$ cat config.mk
export PLATFORM = asap7
export DESIGN_NAME = stripe_scheduler
export DESIGN_NICKNAME = d
export VERILOG_FILES = /design/src/rtl/stripe_scheduler_pkg.sv /design/src/rtl/stripe_scheduler_ref_streamer.sv /design/src/rtl/stripe_scheduler.sv
export SDC_FILE = /design/constraint.sdc
export NUM_CORES = 1
export LEC_CHECK = 0
export ABC_AREA = 0
export BUFFER_PORTS_ARGS = -buffer_cell BUFx2_ASAP7_75t_R
export CORE_UTILIZATION = 40
export CORNER = TC
export CTS_CLUSTER_DIAMETER = 20
export DETAILED_ROUTE_END_ITERATION = 7
export GPL_TIMING_DRIVEN = 0
export PLACE_DENSITY = 0.62
export SETUP_SLACK_MARGIN = 30.0
export SLEW_MARGIN = 20
export SYNTH_ARGS = -nofsm -noshare
export SYNTH_HDL_FRONTEND = slang
export SYNTH_SLANG_ARGS = --single-unit
$ cat constraint.sdc
# times in ps, capacitances in fF
create_clock -name i_clk -period 660 [get_ports i_clk]
set_input_delay 66 -clock i_clk [delete_from_list [all_inputs] [get_ports i_clk]]
set_output_delay 66 -clock i_clk [all_outputs]
set_load 1 [all_outputs]
$ cat src/rtl/stripe_scheduler_pkg.sv
// Shared constants, state encoding and stripe-length helper for the stripe scheduler.
package stripe_scheduler_pkg;

  localparam int STRIPE_W = 64;
  localparam int BASE_W   = 2;
  localparam int SCORE_W  = 14;
  localparam int COL_W    = 10;
  localparam int IDX_W    = 6;
  localparam int SEG_W    = STRIPE_W * BASE_W;

  localparam logic [SCORE_W-1:0] NEG_INF = 14'h3000;

  typedef enum logic [2:0] {
    S_IDLE,
    S_LOADQ,
    S_STREAM,
    S_WAIT_END,
    S_DONE
  } state_e;

  // Bases left to stream from col, clamped to the array window; 0 once col runs off the reference.
  function automatic logic [COL_W-1:0] stream_len(input logic [COL_W-1:0] col,
                                                  input logic [COL_W-1:0] ref_len,
                                                  input logic [COL_W-1:0] win);
    logic [COL_W-1:0] rem;
    rem = ref_len - col;
    if (col >= ref_len) begin
      rem = '0;
    end else if (rem > win) begin
      rem = win;
    end
    return rem;
  endfunction

endpackage

$ cat src/rtl/stripe_scheduler_ref_streamer.sv
// Reference address generator with one-cycle memory latency compensation, so that
// each base on pe_a_o lines up with pe_start_o.
module stripe_scheduler_ref_streamer
  import stripe_scheduler_pkg::*;
(
  input  logic              clk_i,
  input  logic              rst_ni,
  input  logic              launch_i,
  input  logic [COL_W-1:0]  col_i,
  input  logic [COL_W-1:0]  len_i,
  input  logic [BASE_W-1:0] ref_data_i,
  output logic [COL_W-1:0]  ref_addr_o,
  output logic [BASE_W-1:0] pe_a_o,
  output logic              pe_start_o,
  output logic              active_o
);

  logic [COL_W-1:0]  addr_q, addr_d;
  logic [COL_W-1:0]  rem_q, rem_d;
  logic              fetch_vld;
  logic              data_vld_q;
  logic              start_q;
  logic [BASE_W-1:0] a_q;

  // While idle the address follows col_i, so the launch cycle already presents the first base.
  always_comb begin
    fetch_vld = launch_i ? (len_i != '0) : (rem_q != '0);
    addr_d    = col_i;
    rem_d     = '0;
    if (launch_i) begin
      addr_d = col_i + 1'b1;
      rem_d  = (len_i != '0) ? (len_i - 1'b1) : '0;
    end else if (rem_q != '0) begin
      addr_d = addr_q + 1'b1;
      rem_d  = rem_q - 1'b1;
    end
  end

  always_ff @(posedge clk_i) begin
    if (!rst_ni) begin
      addr_q     <= '0;
      rem_q      <= '0;
      data_vld_q <= 1'b0;
      start_q    <= 1'b0;
      a_q        <= '0;
    end else begin
      addr_q     <= addr_d;
      rem_q      <= rem_d;
      data_vld_q <= fetch_vld;
      start_q    <= data_vld_q;
      a_q        <= data_vld_q ? ref_data_i : '0;
    end
  end

  assign ref_addr_o = addr_q;
  assign pe_a_o     = a_q;
  assign pe_start_o = start_q;
  // The final start cycle is already committed once both earlier stages are empty.
  assign active_o   = (rem_q != '0) || data_vld_q;

endmodule

$ cat src/rtl/stripe_scheduler.sv
// Walks the systolic array across an alignment one 64-base query stripe at a time,
// advancing the reference column by the array's reported offset and tracking the best stripe.
module stripe_scheduler
  import stripe_scheduler_pkg::*;
#(
  parameter int WIN_LEN  = 400,
  parameter int WDOG_CYC = 1023
) (
  input  logic               i_clk,
  input  logic               i_rst_n,
  input  logic               i_go,
  input  logic [IDX_W-1:0]   i_num_stripes,
  input  logic [COL_W-1:0]   i_ref_len,
  output logic [IDX_W-1:0]   o_qry_addr,
  input  logic [SEG_W-1:0]   i_qry_data,
  output logic [COL_W-1:0]   o_ref_addr,
  input  logic [BASE_W-1:0]  i_ref_data,
  output logic               o_pe_start,
  output logic [SEG_W-1:0]   o_pe_B,
  output logic [BASE_W-1:0]  o_pe_A,
  input  logic               i_stripe_end,
  input  logic [COL_W-1:0]   i_start_position,
  input  logic [SCORE_W-1:0] i_max_score_stripe,
  output logic               o_busy,
  output logic               o_done,
  output logic               o_err,
  output logic [SCORE_W-1:0] o_best_score,
  output logic [IDX_W-1:0]   o_best_stripe
);

  localparam logic [COL_W-1:0] WIN_MAX   = COL_W'(WIN_LEN);
  localparam logic [COL_W-1:0] WDOG_LAST = COL_W'(WDOG_CYC - 1);

  state_e             state_q, state_d;
  logic               phase_q, phase_d;
  logic [COL_W-1:0]   col_q, col_d;
  logic [IDX_W-1:0]   stripe_q, stripe_d;
  logic [IDX_W-1:0]   nstripes_q, nstripes_d;
  logic [COL_W-1:0]   reflen_q, reflen_d;
  logic [SEG_W-1:0]   pe_b_q, pe_b_d;
  logic [SCORE_W-1:0] best_q, best_d;
  logic [IDX_W-1:0]   best_idx_q, best_idx_d;
  logic               err_q, err_d;
  logic [COL_W-1:0]   wdog_q, wdog_d;

  logic [COL_W-1:0]   len;
  logic               launch;
  logic               stream_active;
  logic [COL_W:0]     col_sum;
  logic [COL_W-1:0]   col_sat;
  logic [IDX_W:0]     stripe_nxt;
  logic               last_stripe;

  assign len         = stream_len(col_q, reflen_q, WIN_MAX);
  assign launch      = (state_q == S_LOADQ) && phase_q;
  assign col_sum     = {1'b0, col_q} + {1'b0, i_start_position};
  assign col_sat     = (col_sum > {1'b0, reflen_q}) ? reflen_q : col_sum[COL_W-1:0];
  assign stripe_nxt  = {1'b0, stripe_q} + 1'b1;
  assign last_stripe = (stripe_nxt == {1'b0, nstripes_q});

  always_comb begin
    state_d    = state_q;
    phase_d    = phase_q;
    col_d      = col_q;
    stripe_d   = stripe_q;
    nstripes_d = nstripes_q;
    reflen_d   = reflen_q;
    pe_b_d     = pe_b_q;
    best_d     = best_q;
    best_idx_d = best_idx_q;
    err_d      = err_q;
    wdog_d     = wdog_q;

    unique case (state_q)
      S_IDLE: begin
        if (i_go) begin
          col_d      = '0;
          stripe_d   = '0;
          best_d     = NEG_INF;
          best_idx_d = '0;
          err_d      = 1'b0;
          phase_d    = 1'b0;
          nstripes_d = i_num_stripes;
          reflen_d   = i_ref_len;
          state_d    = (i_num_stripes == '0) ? S_DONE : S_LOADQ;
        end
      end

      // Second cycle: query segment has arrived and the first ref base is being fetched.
      // A stripe whose column is past the reference end is skipped without waiting on the array.
      S_LOADQ: begin
        phase_d = 1'b1;
        if (phase_q) begin
          phase_d = 1'b0;
          pe_b_d  = i_qry_data;
          if (len == '0) begin
            stripe_d = stripe_nxt[IDX_W-1:0];
            state_d  = last_stripe ? S_DONE : S_LOADQ;
          end else begin
            state_d = S_STREAM;
          end
        end
      end

      S_STREAM: begin
        if (!stream_active) begin
          wdog_d  = '0;
          state_d = S_WAIT_END;
        end
      end

      S_WAIT_END: begin
        wdog_d = wdog_q + 1'b1;
        if (i_stripe_end) begin
          if ($signed(i_max_score_stripe) > $signed(best_q)) begin
            best_d     = i_max_score_stripe;
            best_idx_d = stripe_q;
          end
          col_d    = col_sat;
          stripe_d = stripe_nxt[IDX_W-1:0];
          state_d  = last_stripe ? S_DONE : S_LOADQ;
        end else if (wdog_q == WDOG_LAST) begin
          err_d   = 1'b1;
          state_d = S_DONE;
        end
      end

      S_DONE: begin
        state_d = S_IDLE;
      end

      default: begin
        state_d = S_IDLE;
      end
    endcase
  end

  always_ff @(posedge i_clk) begin
    if (!i_rst_n) begin
      state_q    <= S_IDLE;
      phase_q    <= 1'b0;
      col_q      <= '0;
      stripe_q   <= '0;
      nstripes_q <= '0;
      reflen_q   <= '0;
      pe_b_q     <= '0;
      best_q     <= NEG_INF;
      best_idx_q <= '0;
      err_q      <= 1'b0;
      wdog_q     <= '0;
    end else begin
      state_q    <= state_d;
      phase_q    <= phase_d;
      col_q      <= col_d;
      stripe_q   <= stripe_d;
      nstripes_q <= nstripes_d;
      reflen_q   <= reflen_d;
      pe_b_q     <= pe_b_d;
      best_q     <= best_d;
      best_idx_q <= best_idx_d;
      err_q      <= err_d;
      wdog_q     <= wdog_d;
    end
  end

  stripe_scheduler_ref_streamer u_ref_streamer (
    .clk_i      (i_clk),
    .rst_ni     (i_rst_n),
    .launch_i   (launch),
    .col_i      (col_q),
    .len_i      (len),
    .ref_data_i (i_ref_data),
    .ref_addr_o (o_ref_addr),
    .pe_a_o     (o_pe_A),
    .pe_start_o (o_pe_start),
    .active_o   (stream_active)
  );

  assign o_qry_addr    = stripe_q;
  assign o_pe_B        = pe_b_q;
  assign o_busy        = (state_q != S_IDLE) && (state_q != S_DONE);
  assign o_done        = (state_q == S_DONE);
  assign o_err         = err_q;
  assign o_best_score  = best_q;
  assign o_best_stripe = best_idx_q;

endmodule

# Yosys cells after proc, flatten, opt, wreduce, memory -nomap -nowiden
# Cells that the tools add are included.
# op_classes
add_sub_neg,8
order_cmp,4
n_eq_ne,16
mux,41
reduce_logical,23
# op_table
op,n
2-to-1 mux 10 bit,11
2-to-1 mux 14 bit,3
one-hot mux 10 bit (2 select lines),2
2-to-1 mux 6 bit,6
"adder 10 x 1 -> 10 bit, second input constant",3
one-hot mux 14 bit (2 select lines),1
2-to-1 mux 3 bit,8
nonzero test 10 bit,2
"subtractor 10 x 1 -> 10 bit, second input constant",2
one-hot mux 6 bit (3 select lines),1
greater-than comparator 14 bit,1
"inequality test 2 bit, second input constant",7
one-hot mux 3 bit (4 select lines),1
one-hot mux 6 bit (2 select lines),1
AND reduction 4 bit,3
adder 10 x 10 -> 11 bit,1
greater-than comparator 11 x 10 -> 1 bit,1
"equality test 10 bit, second input constant",1
greater-or-equal comparator 10 bit,1
"greater-than comparator 10 x 9 -> 1 bit, second input constant",1
zero test 10 bit,1
AND reduction 2 bit,5
subtractor 10 bit,1
"adder 6 x 1 -> 7 bit, second input constant",1
16 further kinds,27
# word_totals
regBits,219
in_bits,174
elab_cells,108

# Depth between registers and ports, before layout
# Gate-level depths: netlist of the first run.
# depth
word_depth,8
ltp_mapped,15
depth_no_buf,13

# Hierarchy
# A second synthesis of the first run with hierarchy kept.
# hier_totals
cells_unflattened,1418
area_unflattened_um2,176.068
# modules_own_cells
module,n_inst,cells_per_inst,area_per_inst_um2,seq_area_each_um2
stripe_scheduler,1,1217,151.093,56.862
stripe_scheduler_ref_streamer,1,201,24.976,6.998

# Least setup slack after synthesis of the first run
# OpenSTA, ideal clock, no wires.
# synth_timing
path_type,register -> register
start,register col_q[0]
end,register col_q[4]
setup_time_ps,20.4
arrival_ps,457.3
required_ps,639.6
setup_slack_ps,182.3
path_stages_with_launch,15
synth_period_minus_slack_ps,477.7
path_cell_list,DFFHQNx1 -> BUFx2 -> INVx1 -> NAND2x1 -> FAx1 -> AND2x2 -> AO221x1 -> AO21x1 -> AO22x2 -> MAJx2 -> MAJx2 -> OR3x1 -> AO21x2 -> NAND2x1 -> AO221x1
# synth_between
elab_chain_cells,5
# synth_lines
element,line_no,text
start: declaration,stripe_scheduler.sv:36,"logic [COL_W-1:0] col_q, col_d;"
start signal: assignment,stripe_scheduler.sv:154,col_q <= col_d;
adder 10 x 10 -> 11 bit *,stripe_scheduler.sv:56,"assign col_sum = {1'b0, col_q} + {1'b0, i_start_position};"
greater-than comparator 11 x 10 -> 1 bit,stripe_scheduler.sv:57,"assign col_sat = (col_sum > {1'b0, reflen_q}) ? reflen_q : col_sum[COL_W-1:0];"
2-to-1 mux 10 bit *,stripe_scheduler.sv:57,
2-to-1 mux 10 bit *,stripe_scheduler.sv:114,if (i_stripe_end) begin
one-hot mux 10 bit (2 select lines) *,stripe_scheduler.sv:74,unique case (state_q)
# Mark *: on every way between the ends. The rest lies on a longest branch, timed or not. The select of a mux whose other input is x is not followed.
# A chain may end at the register's enable or synchronous reset.

# Final worst setup path of the first run
# layout_timing
start,register col_q[0]
end,register col_q[8]
# The elaborated chain is that of the path after synthesis.

==> results.md, run 1 <==
* DRC Markers at 0
* Slowest CP cell: DFFHQNx1
* M3 WL post-DR at 2250 um
* Pre-CTS WS at 127 ps
* Post-DP HPWL at 3750 um
* Worst-Skew Late Latency at 101 ps
* Via count at 14700
* Global route total overflow at 0
* TNS Setup at 0 ps
* Fill cells at 2253
* Num CTS Buffers at 28
* Area Growth Syn to Fin at 27.5%
* Fin. max-slew vios at 0
* Reg clk slew, reported paths at 17 ps
* Final setup skew at 7.31 ps
* CTS max path bufs at 3
* Synthesized instance count at 1375
* Site Rows at 76
* Crit-path cells: BUFx2 > INVx1 > NAND2x1 > FAx1 > AND2x2 > AO221x1 > AO21x1 > AO22x2 > MAJx2 > MAJx2 > OR3x1 > AO21x2 > NAND2x1 > AO221x1
* Routed Antenna Nets at 0
* Vias/cell at 7.11
* Seq/Total Area, Yosys at 37.5%
* Static leakage at 214 nW
* Dominant cell type by area after synthesis: DFFHQNx1
* Register area at 63.9 um2
* Post-synth design cell area at 170 um2
* CP required at 747 ps
* Final min period at 534 ps
* GR Util All Layers at 11.2%
* Top cell type's share of synthesized area at 37.5%
* Share of post-route cells with drive strength above 1 at 52.8%
* I/O Buffers at 343
* Largest net degree at the start of global routing at 14
* GPL Wtd Cong at 0.584
* Nets at 2068
* Util after Layout at 51.4%
* Min-Delay Path Class: input pin to flip-flop
* #FFs+latches synth at 219
* Max IR drop VDD at 2.59 mV
* Routed wl M4 at 589 um
* Run status: complete, no violations
* Setup Buffers After CTS at 0
* Starting Density at 40.3%
* Critical Path Start Type: flip-flop
* First-pass GRT wire length at 7340 um
* Syn_area_per_cell at 0.124 um2
* Distinct cell type count after synthesis at 43
* Die X at 22.6 um
* CP Capture Type: flip-flop
* Part of the cycle the worst path needs at 80.8%
* CTS Sinks at 219
* Final setup fails at 0
* Root buffer cell: BUFx4
* Pre-antenna DRT Iters at 4
* Slew at the pin with the worst max-slew slack at 96.9 ps
* Max-cap violations at 0
* Rel. slew slack at 69.7%
* # IOs at 344
* Synthesized Nets at 1551
* Max incr delay on CP at 50 ps
* DR WL/cell at 2.39 um
* H-tree levels at 1
* Diodes inserted at 0
* DR iter-0 viols at 279
* Leading post-synthesis cells by cell area: DFFHQNx1 (38%), OA211x2 (11%), AO21x1 (8.4%)
* Hold Violations, Final at 0
* RSZ-0062 raised after global routing: no
* Routed M2 length at 1870 um
* Crit path kind: flip-flop to flip-flop
* CP Max Fanout at 10
* CP top delay family: compound AO/OA/AOI/OAI gates
* Final WL at 4930 um
* Core area at 422 um2
* Warnings from Yosys at 1
* WP buf/inv at 2
* Multi-input logic area at 88.8 um2
* Vias in the first global route at 13400
* Crit path DAT at 620 ps
* Die area at 512 um2
* Fin worst setup slack at 126 ps
* CTS tree: built
* Gates resized, CTS repair at 0
* Die Height at 22.6 um
* Power density cells at 7340 nW/um2
* F_max at 1870 MHz
==> metal layers <==
layer	track usage, %	up-vias
M5	2.90	2
M6	0	0
M3	22.2	945
M7	0	-
M1	-	5748
M2	26.0	7757
M4	3.41	204
==> through the flow <==
step,power (W),instances,area (um2),hold slack (ps)
floorplan,0.00112,1375,170,56.7
global placement,0.00125,1870,200,59.8
detailed placement,0.00126,1870,200,59.8
CTS,0.00159,2057,216,0.308
global route,0.00165,2062,217,0.0983
finish,0.00159,2062,217,7.51
==> worst register-to-register path: stages (launching register included) <==
cell and delay, ps:
DFFHQNx1 50, BUFx2 38, INVx1 43, NAND2x1 31
FAx1 44, AND2x2 36, AO221x1 33, AO21x1 24
AO22x2 29, MAJx2 29, MAJx2 31, OR3x1 36
AO21x2 38, NAND2x1 25, AO221x1 32
==> sequential cells by signal, summed over array words and instances, names as in the netlist <==
signal and cells:
o_pe_B 128, o_best_score 14, col_q 10, reflen_q 10, u_ref_streamer.ref_addr_o 10, u_ref_streamer.rem_q 10
wdog_q 10, nstripes_q 6, o_best_stripe 6, o_qry_addr 6, state_q 3, u_ref_streamer.pe_a_o 2
o_err 1, phase_q 1, u_ref_streamer.data_vld_q 1, u_ref_streamer.pe_start_o 1
==> cell usage after synthesis (all sizes together) <==
cell	instances
AND4	10
AO32	9
AO31	2
OAI21	17
AO22	12
AOI21	15
OR4	10
AND2	40
DFFHQN	219
AO21	166
AOI221	2
MAJ	13
AOI22	5
AND5	9
NAND2	40
OR3	39
BUF	99
AND3	54
OA211	161
FA	2
OA21	58
NAND3	2
INV	229
OA22	3
AO222	1
NOR2	42
XOR2	20
AO211	1
NOR3	1
OA222	3
AOI211	1
XNOR2	41
OAI22	2
OR2	28
AO221	17
OA31	2
==> final cells by class <==
| cell class | instances | area share (%) |
|---|---|---|
| sequential | 219 | 29.5 |
| buffer | 99 | 3.42 |
| timing repair buffer | 487 | 16.4 |
| multi-input combinational | 828 | 40.9 |
| tap | 152 | 2.04 |
| clock buffer | 48 | 3.14 |
| inverter | 229 | 4.63 |
==> path summary, 6_finish.rpt <==
kind	to	slack (ps)	start	cells after the start
max	col_q[8]$_SDFFE_PN0P_	126	col_q[0]$_SDFFE_PN0P_	14
min	o_best_score[0]$_SDFFE_PN0P_	8	i_max_score_stripe[0]	3
max reg2reg	col_q[8]$_SDFFE_PN0P_	126	col_q[0]$_SDFFE_PN0P_	14
min reg2reg	o_err$_SDFFE_PN0P_	60	o_err$_SDFFE_PN0P_	1
==> repair_timing <==
action                     in CTS  in global routing
setup endpoints to repair       0                  0
hold endpoints to repair      137                  5
hold buffers                  139                  5
==> power by group <==
part | total, W | internal (W) | switching, W | leakage, nW
clock network | 0.000330 | 0.000186 | 0.000144 | 8.78
registers | 0.000534 | 0.000499 | 0.0000349 | 48.3
logic | 0.000728 | 0.000360 | 0.000368 | 157
==> cells by family after synthesis <==
kind of cell	share of synthesized area (%)
compound gates	30.6
xor+xnor	5.78
fa+ha+maj	1.24
flops	37.5
buf+inv	10.3
simple gates	14.6
==> cells in the final DEF, fill, tap and decap left out, types with 12 or more instances in the layout <==
master | synthesis | layout
AND2x2 | 40 | 40
AND3x1 | 54 | 54
AO21x1 | 164 | 164
AO221x1 | 17 | 17
AOI21x1 | 15 | 15
BUFx2 | 93 | 588
BUFx4f | 2 | 12
BUFx8 | 0 | 26
DFFHQNx1 | 219 | 219
INVx1 | 228 | 228
MAJx2 | 13 | 13
NAND2x1 | 40 | 40
NOR2x1 | 42 | 42
OA211x2 | 161 | 161
OA21x2 | 58 | 58
OAI21x1 | 17 | 17
OR2x2 | 28 | 28
OR3x1 | 39 | 39
XNOR2x2 | 38 | 38
XOR2x2 | 20 | 20
Power figures use the tool's default switching activity.
==> run 2, diff against run 1 <==
- PLACE_DENSITY: 0.62 -> 0.65
- clock period: 660 -> 470 ps (I/O delays scaled with it)
==> run 2 against run 1 <==
Effect of this change:
- non-clock buffer count increased by 185
- setup slack got worse by 120 ps
- clock skew is 2.3 ps higher
- combinational power grew 50%
- die area unchanged
- register-to-register slack lost 120 ps
- critical path type unchanged
- flip-flop and latch count unchanged
- final cell count up 8.9%
- final area rose by 6.7%
- global-route usage increased by 0.31 points
- largest cell class unchanged
- power grew 45%
- sequential share of layout area down 1.8 points
==> results.md, run 2 (synthesis gave the netlist of run 1 again) <==
* GR Util All Layers at 11.5%
* Diodes inserted at 0
* Part of the cycle the worst path needs at 99.3%
* Max IR drop VDD at 3.84 mV
* Most frequent cells in the layout: BUFx2 (756), INVx1 (226), DFFHQNx1 (219)
* Rel. slew slack at 75.9%
* Root buffer cell: BUFx4
* M4 GRT Util at 3.59%
* H-tree levels at 1
* Global route total overflow at 0
* Die Height at 22.6 um
* Routed Antenna Nets at 0
* CP Max Fanout at 8
* Slowest CP cell: DFFHQNx1
* DR iter-0 viols at 370
* Largest net degree at the start of global routing at 14
* Slew at the pin with the worst max-slew slack at 77.1 ps
* Post-DP HPWL at 3700 um
* Total power at 0.00230 W
* DRC Markers at 0
* Power density cells at 9950 nW/um2
* Fin. max-slew vios at 0
* GPL Wtd Cong at 0.562
* Vias/cell at 6.97
* CTS max path bufs at 3
* Hold Violations, Final at 0
* Vias in the first global route at 14500
* Starting Density at 40.3%
* Fill cells at 2144
* Nets at 2253
* Core area at 422 um2
* DR WL/cell at 2.24 um
* Die X at 22.6 um
* Crit path DAT at 551 ps
* RSZ-0062 raised after global routing: yes
* CTS Sinks at 219
* Via count at 15700
* M3 Use GR at 23.7%
* Area Growth Syn to Fin at 36.0%
* CTS tree: built
* Crit-path cells: BUFx6f > INVx6 > NAND2x2 > FAx1 > BUFx3 > XNOR2x2 > XNOR2x2 > MAJx2 > MAJx2 > MAJx2 > AOI221x1 > AO21x2 > AND5x1 > AO221x1
* # IOs at 344
* Critical Path Most Common Cell: MAJx2
* Worst-Skew Late Latency at 103 ps
* Crit path kind: flip-flop to flip-flop
* Max incr delay on CP at 53 ps
* CP Capture Type: flip-flop
* M2 usage at 25.8%
* Reg clk slew, reported paths at 16 ps
* Leading cell type in the layout, fill and taps excluded: BUFx2
* Final setup fails at 0
* Min-Delay Path Class: input pin to flip-flop
* Final setup skew at 9.59 ps
* Share of post-route cells with drive strength above 1 at 57.1%
* Pre-antenna DRT Iters at 4
* I/O Buffers at 343
* Fin worst setup slack at 3.20 ps
* Max-cap violations at 0
* Gr busiest metal: M2
* First-pass GRT wire length at 7640 um
* Static leakage at 230 nW
* Critical Path Start Type: flip-flop
* Die area at 512 um2
* F_max at 2140 MHz
* CP required at 554 ps
* Num CTS Buffers at 28
* Final WL at 5040 um
* Final min period at 467 ps
* Pre-CTS WS at -13.9 ps
* Max reg flops at 128
* Site Rows at 76
* Run status: complete, no violations
-- run 2: changes by cell type in the layout (fill, tap and decap cells not counted), sizes merged --
cell	before	now
BUF	634	815
INV	229	231
-- run 2: per-layer routing --
metal  routed length, um  part of all wire, %
M4                   666                   13
M5                   190                  3.8
M6                     0                    0
M2                  1810                   36
M3                  2370                   47
M7                     0                    0
-- run 2: power by group --
group / internal [W] / leakage [nW] / switching [W]
clock: 0.000259 / 8.77 / 0.000203
sequential: 0.000701 / 48.3 / 0.0000499
combinational: 0.000555 / 173 / 0.000534
-- run 2: critical path: cells and delay by family (launching register included) --
| family | cells | cell delay [ps] |
|---|---|---|
| adder cells (fa/ha/maj) | 4 | 128 |
| AND/OR/NAND/NOR | 2 | 54 |
| buffers and inverters | 3 | 64 |
| flip-flops | 1 | 53 |
| XOR/XNOR | 2 | 65 |
| AO/OA/AOI/OAI | 3 | 80 |
-- run 2: worst paths after layout --
| kind | cells past startpoint | end | from | slack (ps) |
|---|---|---|---|---|
| max | 14 | col_q[4]$_SDFFE_PN0P_ | col_q[0]$_SDFFE_PN0P_ | 3 |
| min | 4 | u_ref_streamer.rem_q[9]$_SDFF_PN0_ | i_rst_n | 8 |
| max reg2reg | 14 | col_q[4]$_SDFFE_PN0P_ | col_q[0]$_SDFFE_PN0P_ | 3 |
| min reg2reg | 2 | u_ref_streamer.rem_q[9]$_SDFF_PN0_ | u_ref_streamer.rem_q[9]$_SDFF_PN0_ | 69 |
-- run 2: per-stage QoR --
stage	util, %	hold WS (ps)	cells	instance area, um2	TNS [ps]
global route	54.8	0.629	2245	231	-47.5
finish	54.8	8.43	2245	231	0
global placement	47.3	59.6	1870	200	-87.0
floorplan	-	50.3	1375	170	0
detailed placement	47.3	59.6	1870	200	-101
CTS	54.5	1.26	2236	230	0
-- run 2: what timing repair did --
item | in CTS | in global routing
setup buffers | 10 | 8
hold endpoints to repair | 162 | 1
pin swaps | 17 | 21
gates resized for setup | 3 | 5
endpoints found under the setup margin | 18 | 12
hold buffers | 310 | 1
-- run 2: final cells by class --
type                            instances  area [um2]  area share, %
Buffer                                 99        7.63           3.30
Clock buffer                           44        6.53           2.82
Clock inverter                          2       0.146         0.0631
Inverter                              229        10.2           4.39
Multi-Input combinational cell        828        89.2           38.6
Sequential cell                       219        63.9           27.6
Tap cell                              152        4.43           1.92
Timing Repair Buffer                  672        49.3           21.3
==> run 3, diff against run 2 <==
- CELL_PAD_IN_SITES_DETAIL_PLACEMENT: unset -> 1
- CELL_PAD_IN_SITES_GLOBAL_PLACEMENT: unset -> 1
- CORE_UTILIZATION: 40 -> 38
- PLACE_DENSITY: 0.65 -> 0.77
==> run 3 against run 2 <==
Effect of this change:
- critical path depth stayed put
- sequential share of layout area is 0.12 points lower
- worst hold slack worse by 2.4 ps
- clock skew is 1.1 ps lower
- global-route usage is 1.4 points higher
- die area is 4.8% higher
- first-iteration DRC count is 16% lower
- count of clock-buffer cells in the layout is 4 higher
- combinational power hardly changed
- core utilization is 2.5 points lower
- register-to-register slack hardly changed
- largest power group unchanged
==> results.md, run 3 (synthesis gave the netlist of run 1 again) <==
* Max reg flops at 128
* Final min period at 465 ps
* Diodes inserted at 0
* Final hold slack at 6.03 ps
* DR iter-0 viols at 310
* Crit path kind: flip-flop to flip-flop
* Fill cells at 3260
* DR WL/cell at 2.62 um
* Worst-Skew Late Latency at 104 ps
* CTS max path bufs at 3
* Startpoint of the worst hold path: i_go
* Slew at the pin with the worst max-slew slack at 77.4 ps
* First-pass GRT wire length at 8770 um
* Placed Area at 200 um2
* CTS tree: built
* Reg power frac at 31.7%
* Static leakage at 231 nW
* Run status: complete, no violations
* CP required at 564 ps
* Post-DP HPWL at 3980 um
* Hold Violations, Final at 0
* Share of post-route cells with drive strength above 1 at 57.3%
* Crit path DAT at 559 ps
* Root buffer cell: BUFx4
* Final setup fails at 0
* Site Rows at 78
* Reg clk slew, reported paths at 16 ps
* Min-Delay Path Class: input pin to flip-flop
* Post-Layout Inst Area at 232 um2
* GPL Wtd Cong at 0.571
* Crit path from: col_q[0]$_SDFFE_PN0P_
* Die Height at 23.2 um
* Vias in the first global route at 15400
* RSZ-0062 raised after global routing: yes
* Power density cells at 10200 nW/um2
* Num CTS Buffers at 29
* Clock power frac at 21.3%
* Net Sw Frac at 34.6%
* Global route total overflow at 0
* CP Capture Type: flip-flop
* Comb pwr share at 46.9%
* Rel. slew slack at 75.8%
* F_max at 2150 MHz
* CTS Sinks at 219
* Area Growth Syn to Fin at 36.6%
* Via count at 16000
* I/O Buffers at 343
* Routed Antenna Nets at 0
* Die area at 536 um2
* Critical R2R Launch: col_q[0]$_SDFFE_PN0P_
* Die X at 23.2 um
* Vias/cell at 7.11
* Core area at 445 um2
* CP Max Fanout at 8
* Nets at 2258
* Pre-antenna DRT Iters at 4
* Part of the cycle the worst path needs at 99.0%
* DRC Markers at 0
* Starting Density at 38.2%
* Max IR drop VDD at 3.72 mV
* GR Util All Layers at 12.8%
* # IOs at 344
* Psw at 0.000821 W
* Most frequent cells in the layout: BUFx2 (758), INVx1 (226), DFFHQNx1 (219)
* Final WL at 5910 um
* Largest net degree at the start of global routing at 15
* Design internal power at 0.00155 W
* Max-cap violations at 0
* Fin. max-slew vios at 0
* H-tree levels at 1
* Leading cell type in the layout, fill and taps excluded: BUFx2
* Critical Path Start Type: flip-flop
* Final setup skew at 8.50 ps
==> run 3: cell count changes in the layout (fill, tap and decap cells not counted), sizes merged <==
cell and change:
BUF +8
==> run 3: final cells by class <==
cell class	count	area, um2	area share [%]
multi-input combinational	828	89.0	38.3
sequential	219	63.9	27.5
timing repair buffer	676	49.6	21.4
inverter	229	10.1	4.37
buffer	99	7.63	3.28
clock buffer	48	7.32	3.15
tap	156	4.55	1.96
clock inverter	2	0.175	0.0753
==> run 3: power by group through the flow <==
stage               logic [W]  registers [W]  clock network [W]
global route          0.00116       0.000756           0.000530
floorplan            0.000808       0.000763                  0
CTS                   0.00108       0.000751           0.000509
finish                0.00111       0.000753           0.000506
detailed placement    0.00101       0.000770                  0
global placement     0.000999       0.000768                  0
==> run 3: per-stage QoR <==
stage / total power (W) / cells / util, % / worst slack, ps / setup TNS [ps]
after CTS: 0.00234 / 2247 / 52.0 / 7.11 / 0
after detailed placement: 0.00178 / 1874 / 45.0 / -20.8 / -165
after global routing: 0.00244 / 2257 / 52.2 / -12.1 / -52.4
final: 0.00237 / 2257 / 52.2 / 4.60 / 0
after floorplan: 0.00157 / 1375 / - / 28.1 / 0
after global placement: 0.00177 / 1874 / 45.0 / -14.5 / -90.3
==> run 3: path summary, 6_finish.rpt <==
| kind | slack, ps | to | cells past startpoint |
|---|---|---|---|
| worst max-delay path | 5 | col_q[1]$_SDFFE_PN0P_ | 14 |
| worst min register to register | 70 | u_ref_streamer.rem_q[9]$_SDFF_PN0_ | 2 |
| worst max register to register | 5 | col_q[1]$_SDFFE_PN0P_ | 14 |
| worst min-delay path | 6 | state_q[1]$_SDFFE_PN0P_ | 5 |
==> run 3: what timing repair did <==
item / CTS / global route
setup endpoints to repair: 18 / 11
hold buffers: 311 / 4
endpoints found under the hold margin: 163 / 4
pin swaps: 10 / 10
setup buffers: 12 / 6
gates cloned: 0 / 0
resized for setup: 4 / 2
==> run 3: worst max-delay path: stages, from the launching register on <==
cell and delay (ps):
DFFHQNx1 54, BUFx6f 22, INVx6 8, NAND2x2 11
FAx1 31, AND2x2 33, AO221x1 33, AO21x1 24
AO22x2 29, MAJx2 30, MAJx2 32, OR3x1 35
AO21x2 41, AND5x1 34, OR3x1 31
==> run 3: layer usage <==
metal / part of all wire (%) / up-vias / routed length (um) / global-route usage [%]
M6: 0 / 2 / 0 / 0
M2: 36 / 8680 / 2110 / 27.9
M1: - / 6128 / - / -
M7: 0.10 / - / 6 / 0.116
M4: 12 / 199 / 690 / 3.84
M3: 49 / 1038 / 2910 / 27.7
M5: 3.3 / 2 / 194 / 2.45
